$ cat config.mk
export PLATFORM = asap7
export DESIGN_NAME = lane_feeder
export DESIGN_NICKNAME = d
export VERILOG_FILES = /design/src/rtl/lane_feeder.sv
export SDC_FILE = /design/constraint.sdc
export NUM_CORES = 1
export LEC_CHECK = 0
export BUFFER_PORTS_ARGS = -buffer_cell BUFx2_ASAP7_75t_R
export CORE_AREA = 1 1 15.9 16.1
export CORNER = TC
export DETAILED_ROUTE_END_ITERATION = 8
export DIE_AREA = 0 0 16.9 17.1
export PLACE_DENSITY_LB_ADDON = 0.08
export SYNTH_ARGS = -nofsm -noshare
export SYNTH_HDL_FRONTEND = slang
export SYNTH_SLANG_ARGS = --single-unit
$ cat constraint.sdc
# times in ps, capacitances in fF
create_clock -name clk -period 280 [get_ports clk]
set_clock_uncertainty 10 [all_clocks]
set_input_delay 42 -clock clk [delete_from_list [all_inputs] [get_ports clk]]
set_output_delay 42 -clock clk [all_outputs]
set_load 0.5 [all_outputs]
$ cat src/rtl/lane_feeder.sv
// lane_feeder
//   Collects eight 12-bit lanes into a window register, then turns the
//   full window plus a shift command into an operand bundle for a
//   downstream lane shifter.
//
//   Ports
//     clk, rst                 clock and synchronous active-high reset
//     lane_valid/lane_data     lane input (12 bits), lane_ready when count < 8
//     cmd_valid/cmd_shift/     shift command (shift legal 0..5), cmd_ready when
//       cmd_fill                 the window is full and the op slot is free
//     op_valid/op_ready/       registered operand bundle: 96-bit window,
//       op_in/op_shift/op_fill   shift amount and fill value
//     err_shift                one-cycle pulse for a rejected (shift 6/7) command
//     err_cnt                  (only with LANE_FEEDER_ERRCNT_EN) saturating
//                              8-bit count of err_shift pulses
//
//   Optional feature macro: LANE_FEEDER_ERRCNT_EN
module lane_feeder (
  input  logic        clk,
  input  logic        rst,
  input  logic        lane_valid,
  input  logic [11:0] lane_data,
  output logic        lane_ready,
  input  logic        cmd_valid,
  input  logic [2:0]  cmd_shift,
  input  logic [11:0] cmd_fill,
  output logic        cmd_ready,
  output logic        op_valid,
  input  logic        op_ready,
  output logic [95:0] op_in,
  output logic [2:0]  op_shift,
  output logic [11:0] op_fill,
`ifdef LANE_FEEDER_ERRCNT_EN
  output logic [7:0]  err_cnt,
`endif
  output logic        err_shift
);

  logic [3:0]  count_reg;
  logic [11:0] window_reg [8];
  logic [95:0] window_flat;

  logic        op_valid_reg;
  logic [95:0] op_in_reg;
  logic [2:0]  op_shift_reg;
  logic [11:0] op_fill_reg;
  logic        err_shift_reg;

  logic lane_fire;
  logic cmd_fire;
  logic cmd_legal;

  assign lane_ready = (count_reg < 4'd8);
  // The op slot is free when empty or when its bundle leaves this cycle.
  assign cmd_ready  = (count_reg == 4'd8) && (!op_valid_reg || op_ready);
  assign lane_fire  = lane_valid && lane_ready;
  assign cmd_fire   = cmd_valid && cmd_ready;
  assign cmd_legal  = (cmd_shift <= 3'd5);

  // One register per lane slot; the slot selected by count takes the lane.
  genvar gi;
  generate
    for (gi = 0; gi < 8; gi++) begin : g_lane
      always_ff @(posedge clk) begin
        if (rst) begin
          window_reg[gi] <= '0;
        end else if (lane_fire && (count_reg == 4'(gi))) begin
          window_reg[gi] <= lane_data;
        end
      end
      assign window_flat[12*gi +: 12] = window_reg[gi];
    end
  endgenerate

  always_ff @(posedge clk) begin
    if (rst) begin
      count_reg <= '0;
    end else if (cmd_fire && cmd_legal) begin
      count_reg <= '0;
    end else if (lane_fire) begin
      count_reg <= count_reg + 4'd1;
    end
  end

  // Operand register: a legal command reloads it (even while the previous
  // bundle is being taken), otherwise a handshake empties it.
  always_ff @(posedge clk) begin
    if (rst) begin
      op_valid_reg  <= 1'b0;
      op_in_reg     <= '0;
      op_shift_reg  <= '0;
      op_fill_reg   <= '0;
      err_shift_reg <= 1'b0;
    end else begin
      err_shift_reg <= cmd_fire && !cmd_legal;
      if (cmd_fire && cmd_legal) begin
        op_valid_reg <= 1'b1;
        op_in_reg    <= window_flat;
        op_shift_reg <= cmd_shift;
        op_fill_reg  <= cmd_fill;
      end else if (op_valid_reg && op_ready) begin
        op_valid_reg <= 1'b0;
      end
    end
  end

  assign op_valid  = op_valid_reg;
  assign op_in     = op_in_reg;
  assign op_shift  = op_shift_reg;
  assign op_fill   = op_fill_reg;
  assign err_shift = err_shift_reg;

`ifdef LANE_FEEDER_ERRCNT_EN
  logic [7:0] err_cnt_reg;

  // Counts on the same edge that raises err_shift; sticks at 255.
  always_ff @(posedge clk) begin
    if (rst) begin
      err_cnt_reg <= '0;
    end else if (cmd_fire && !cmd_legal && (err_cnt_reg != 8'hFF)) begin
      err_cnt_reg <= err_cnt_reg + 8'd1;
    end
  end

  assign err_cnt = err_cnt_reg;
`endif

endmodule
* Word level (Yosys, flattened, before mapping) *
Memory sizes are Yosys's and may differ from the RTL's. A register that Yosys moved wholly into a read port is not among the register bits.
Cells that the tools add are included.

cells by class
  equality and inequality tests = 8
  reduce and logical (&&, ||, !) cells = 20
  muxes and demuxes = 36
  bitwise operators = 8
  add/sub/neg operators = 1
  order comparisons = 2

operators by type and width
  kind                   count
  $mux W12               8
  $mux W1                28
  $eq A4 B3 Y1 const B   4
  $logic_and A1 B1 Y1    14
  $eq A4 B2 Y1 const B   2
  $or A1 B1 Y1           8
  $add A4 B1 Y4 const B  1
  $eq A4 B1 Y1 const B   1
  $eq A4 B4 Y1 const B   1
  $logic_not A4 Y1       1
  $lt A4 B4 Y1 const B   1
  $le A3 B3 Y1 const B   1
  $logic_not A1 Y1       2
  $reduce_bool A2 Y1     1
  $reduce_or A2 Y1       1
  $logic_or A1 B1 Y1     1

storage, ports and cells
  word-level logic and storage cells = 81
  memories kept = 1
  output and inout port bits = 115
  bits of input ports = 32
  flip-flop bits (word level) = 21
  memory bits (writable) = 96

memory list
  memory      depth  bits a word  read ports  clocked after Yosys merged registers in  wr ports  line  text
  window_reg  8      12           8           8                                        8         40    logic [11:0] window_reg [8];

* Depth between registers and ports, before layout *
  depth after elaboration = 7
  mapped depth = 8
  gate-level depth less buffers = 4

* Least setup slack after synthesis *
Ideal clock, no wire load.

  path type = reg2reg
  start point = register count_reg[3]
  end point = memory window_reg[4][6], in the netlist window_reg[1][6]
  data required time = 252.0 ps
  path buffers = 3
  library setup time = 18.0 ps
  slack = 22.0 ps
  cell stages (with the launch flop) = 8
  arrival = 230.0 ps
  path through = DFFHQNx1 > BUFx3 > NAND2x1 > OR5x1 > BUFx3 > BUFx3 > OAI21x1 > OA21x2

RTL lines
  element                   line  text
  start: declaration        39    logic [3:0] count_reg;
  start signal: assignment  81    count_reg <= count_reg + 4'd1;
  end: declaration          40

* Worst setup path in the final report *
  start point = register count_reg[1]
  end point = output port cmd_ready

on the way
  word-level cells in the longest chain between the ends = 2

ends and longest elaborated chain
  element              line  text
  $eq A4 B4 Y1         55    assign cmd_ready = (count_reg == 4'd8) && (!op_valid_reg || op_ready);
  $logic_and A1 B1 Y1  55
  end: declaration     27    output logic cmd_ready,

No other way between the ends.

==> impl_summary.log <==
[metrics] first-pass iteration count of the detailed router: 3
[metrics] per-instance average area after synthesis: 0.137 sq um
[metrics] final hold violation count: 0
[metrics] root cell of the clock tree: BUFx4
[metrics] count of inserted antenna diode cells: 0
[metrics] net count reported at finish: 1146
[metrics] DP HPWL: 1.56 mm
[metrics] Avg WL per Cell: 2.11 um
[metrics] clock slew seen by the registers of the worst setup and hold paths: 16 ps
[metrics] number of pins with negative max-slew slack in the final report: 0
[metrics] Critical Path RT: 228 ps
[metrics] IO Port Bufs: 146
[metrics] switching power summed over all nets: 0.000389 W
[metrics] tightest slew margin relative to the limit: 47.5%
[metrics] Post-Route Hold Slack: 7.81 ps
[metrics] critical path arrival: 235 ps
[metrics] dominant synthesized flop cell: DFFHQNx1
[metrics] internal power consumption: 0.00135 W
[metrics] CP cell instances: NAND2x1, OR3x1, NOR2x1, BUFx3
[metrics] DP Worst Slack: -1.43 ps
[metrics] top routing layer in use: M5
[metrics] part of the cycle the worst path needs: 102%
[metrics] part of the total power dissipated in combinational logic: 7.4%
[metrics] placed standard-cell area: 134 sq um
[metrics] M2 wire length: 992 um
[metrics] distinct cell type count after synthesis: 24
[metrics] Max H-tree Level: 1
[metrics] vias in the first global route: 7791
[metrics] count of clock tree sinks: 213
[metrics] number of cells produced by synthesis: 898
[metrics] placement row count: 55
[metrics] maximum fanout count along the critical path: 3
[metrics] Clock Path Buffers: 3
[metrics] average via count per standard cell: 6.84
[metrics] power per standard cell area: 11700 nW/um^2
[metrics] proportion of total power due to net switching: 22.4%
[metrics] number of maximum-capacitance constraint violations: 0
[metrics] Yosys warning count: 1
[metrics] status: finished with violations
[metrics] worst min path class: in2reg
[metrics] clock latency on the worst-skew pair: 95 ps
[metrics] share of synthesized cell area in and, or, nand and nor gates: 9.77%
[metrics] Post-DRT Antenna Nets: 0
[metrics] Adder-Cell Fraction of Synth Area: 0%
[metrics] final critical path time including I/O delays and setup: 287 ps
[metrics] clock power share: 39.1%
[metrics] WL final: 2.62 mm
[metrics] synthesis-to-layout area growth: 20.4%
[metrics] GRT Util Overall: 10.7%
[metrics] Final Worst Setup Slack: -6.54 ps
[metrics] part of the total power dissipated in sequential elements: 53.5%
[metrics] Die Area: 289 sq um
[metrics] Leakage Power: 152 nW
[metrics] Setup Crit Path Kind: reg2out
[metrics] delay of the slowest cell on the worst path: 62 ps
[metrics] area fraction in compound gates after synthesis: 29.5%
[metrics] achievable clock frequency: 3490 MHz
[metrics] Initial Utilization: 55.9%
[metrics] slowest CP cell: DFFHQNx1
[metrics] count of state elements after synthesis: 213
[metrics] Final setup viols: 2
[metrics] vias after detailed routing: 8498
[metrics] xor-xnor portion of the synthesized cell area: 0.260%
[metrics] M3 Routed Length: 1.23 mm
[metrics] number of placed I/O pins: 147
[metrics] DIE WIDTH: 16.9 um
[metrics] number of standard cells in the layout, taps in and fillers out: 1242
[metrics] RePlAce Congestion: 0.554
[metrics] cell count after placement: 1109
[metrics] pin count of the biggest net entering global routing: 132
[metrics] Critical Path End Type: output pin
[metrics] fraction of final layout cells sized beyond drive strength 1: 35.2%
[metrics] Peak VDD IR: 0.00414 V
[metrics] violations in the final reports: negative setup slack
[metrics] height of the die: 17.1 um
[metrics] transition at the pin with the smallest max-transition slack: 168 ps
[metrics] overall overflow remaining after global route: 0
[metrics] total core area: 221 sq um
[metrics] cts bufs inserted: 25
[metrics] setup repair after global routing missed its margin: true
[metrics] first-pass GRT wire length: 4.06 mm
[metrics] power consumption: 0.00174 W
[metrics] proportion of synthesized chip area in sequential cells: 50.3%
[metrics] TritonCTS clock tree: built
[metrics] combinational family with the most area after synthesis: compound AO/OA/AOI/OAI gates
[metrics] number of nets produced by synthesis: 930
[metrics] Critical Path Source Type: register
[metrics] number of DRC violations after detailed-routing iteration 0: 202
[metrics] sum of M4 wire segment lengths after detailed routing: 306 um
[metrics] async set or reset register ratio after synthesis: 0%
[metrics] total non-filler cell area in the finished layout: 149 sq um
[metrics] DRC Markers: 0
[metrics] # fillers: 1143
[metrics] area of the mapped netlist: 123 sq um
-- metrics by stage --
step | TNS, ps | util (%)
detailed placement | -15.1 | 60.8
CTS | -8.46 | 66.2
finish | -10.6 | 67.4
global route | -73.7 | 67.4
floorplan | 0 | -
global placement | 0 | 60.8
-- metal layers --
layer | track usage, % | vias up
M1 | - | 3392
M2 | 25.9 | 4499
M3 | 20.5 | 502
M4 | 3.37 | 105
M5 | 2.59 | 0
M6 | 0 | 0
M7 | 0 | -
-- worst paths after layout --
| path | from | endpoint | slack (ps) | cells past startpoint |
|---|---|---|---|---|
| hold / removal | rst | count_reg[0]$_SDFFE_PP0P_ | 8 | 4 |
| hold reg to reg | op_in[53]$_SDFFE_PP0P_ | op_in[53]$_SDFFE_PP0P_ | 43 | 1 |
| setup / recovery | count_reg[1]$_SDFFE_PP0P_ | cmd_ready | -7 | 4 |
| setup reg to reg | count_reg[2]$_SDFFE_PP0P_ | op_in[26]$_SDFFE_PP0P_ | -4 | 6 |
-- worst max-delay path, delay by kind of cell, from the launching register on --
kind	cells	cell delay (ps)
and+or+nand+nor	3	59
DFF	1	62
buffers and inverters	1	18
-- final cells by class --
class                           instances  area (sq um)  area share, %
Sequential cell                       213          62.1           41.8
Inverter                              132          5.79           3.90
Timing Repair Buffer                  264          22.7           15.3
Clock inverter                          1        0.0729         0.0491
Clock buffer                           44          5.80           3.91
Tap cell                              110          3.21           2.16
Multi-Input combinational cell        478          48.9           32.9
-- synth_stat cells (2+ instances only) --
cell | number | share of area, %
NAND2x1 | 14 | 0.99
BUFx6f | 4 | 0.47
OAI21x1 | 38 | 3.6
AO21x1 | 139 | 9.9
OA211x2 | 10 | 0.95
BUFx3 | 20 | 1.4
AND2x2 | 5 | 0.35
OA21x2 | 64 | 5.3
INVx1 | 132 | 4.7
AOI21x1 | 90 | 8.5
XNOR2x2 | 2 | 0.26
BUFx4f | 3 | 0.28
AND3x1 | 38 | 2.7
AND4x1 | 6 | 0.50
BUFx12f | 3 | 0.64
NOR3x1 | 12 | 1.6
DFFHQNx1 | 213 | 50
NOR2x1 | 39 | 2.8
AO22x1 | 12 | 1.3
OR5x1 | 4 | 0.38
OR3x1 | 3 | 0.21
BUFx2 | 45 | 2.7
-- power groups by stage --
stage          combinational [W]  clock (W)  sequential (W)
6_report                0.000129   0.000679        0.000930
5_1_grt                 0.000135   0.000713        0.000929
4_1_cts                 0.000128   0.000682        0.000930
3_5_place_dp            0.000107          0        0.000960
3_3_place_gp            0.000106          0        0.000960
2_1_floorplan          0.0000841          0        0.000958
-- placed cells by master (no fill, tap or decap), drive strengths merged, types with 2 or more instances in the layout --
| master | netlist | final |
|---|---|---|
| AO22 | 12 | 12 |
| XNOR2 | 2 | 2 |
| AND2 | 5 | 5 |
| OAI21 | 38 | 38 |
| OA211 | 10 | 10 |
| OR5 | 4 | 4 |
| NOR2 | 39 | 39 |
| INV | 132 | 133 |
| OR3 | 3 | 3 |
| DFFHQN | 213 | 213 |
| NOR3 | 12 | 12 |
| AOI21 | 90 | 90 |
| AO21 | 139 | 139 |
| BUF | 75 | 308 |
| OA21 | 64 | 64 |
| NAND2 | 14 | 14 |
| AND3 | 38 | 38 |
| AND4 | 6 | 6 |
-- kinds of logic (layout without fill, tap and decap cells) --
kind of cell	after synthesis	count (layout)
xor+xnor	2	2
flops	213	213
buf+inv	207	441
compound gates	353	353
simple gates	123	123
-- repair_timing --
item / 4_1_cts / 5_1_grt
endpoints found under the hold margin: 116 / 0
hold buffers: 75 / 0
gates resized for setup: 4 / 34
setup endpoints to repair: 11 / 91
setup buffers: 5 / 2
gates cloned: 0 / 6
pin swaps: 2 / 5
No activity file was read; power rests on OpenSTA's default activity.
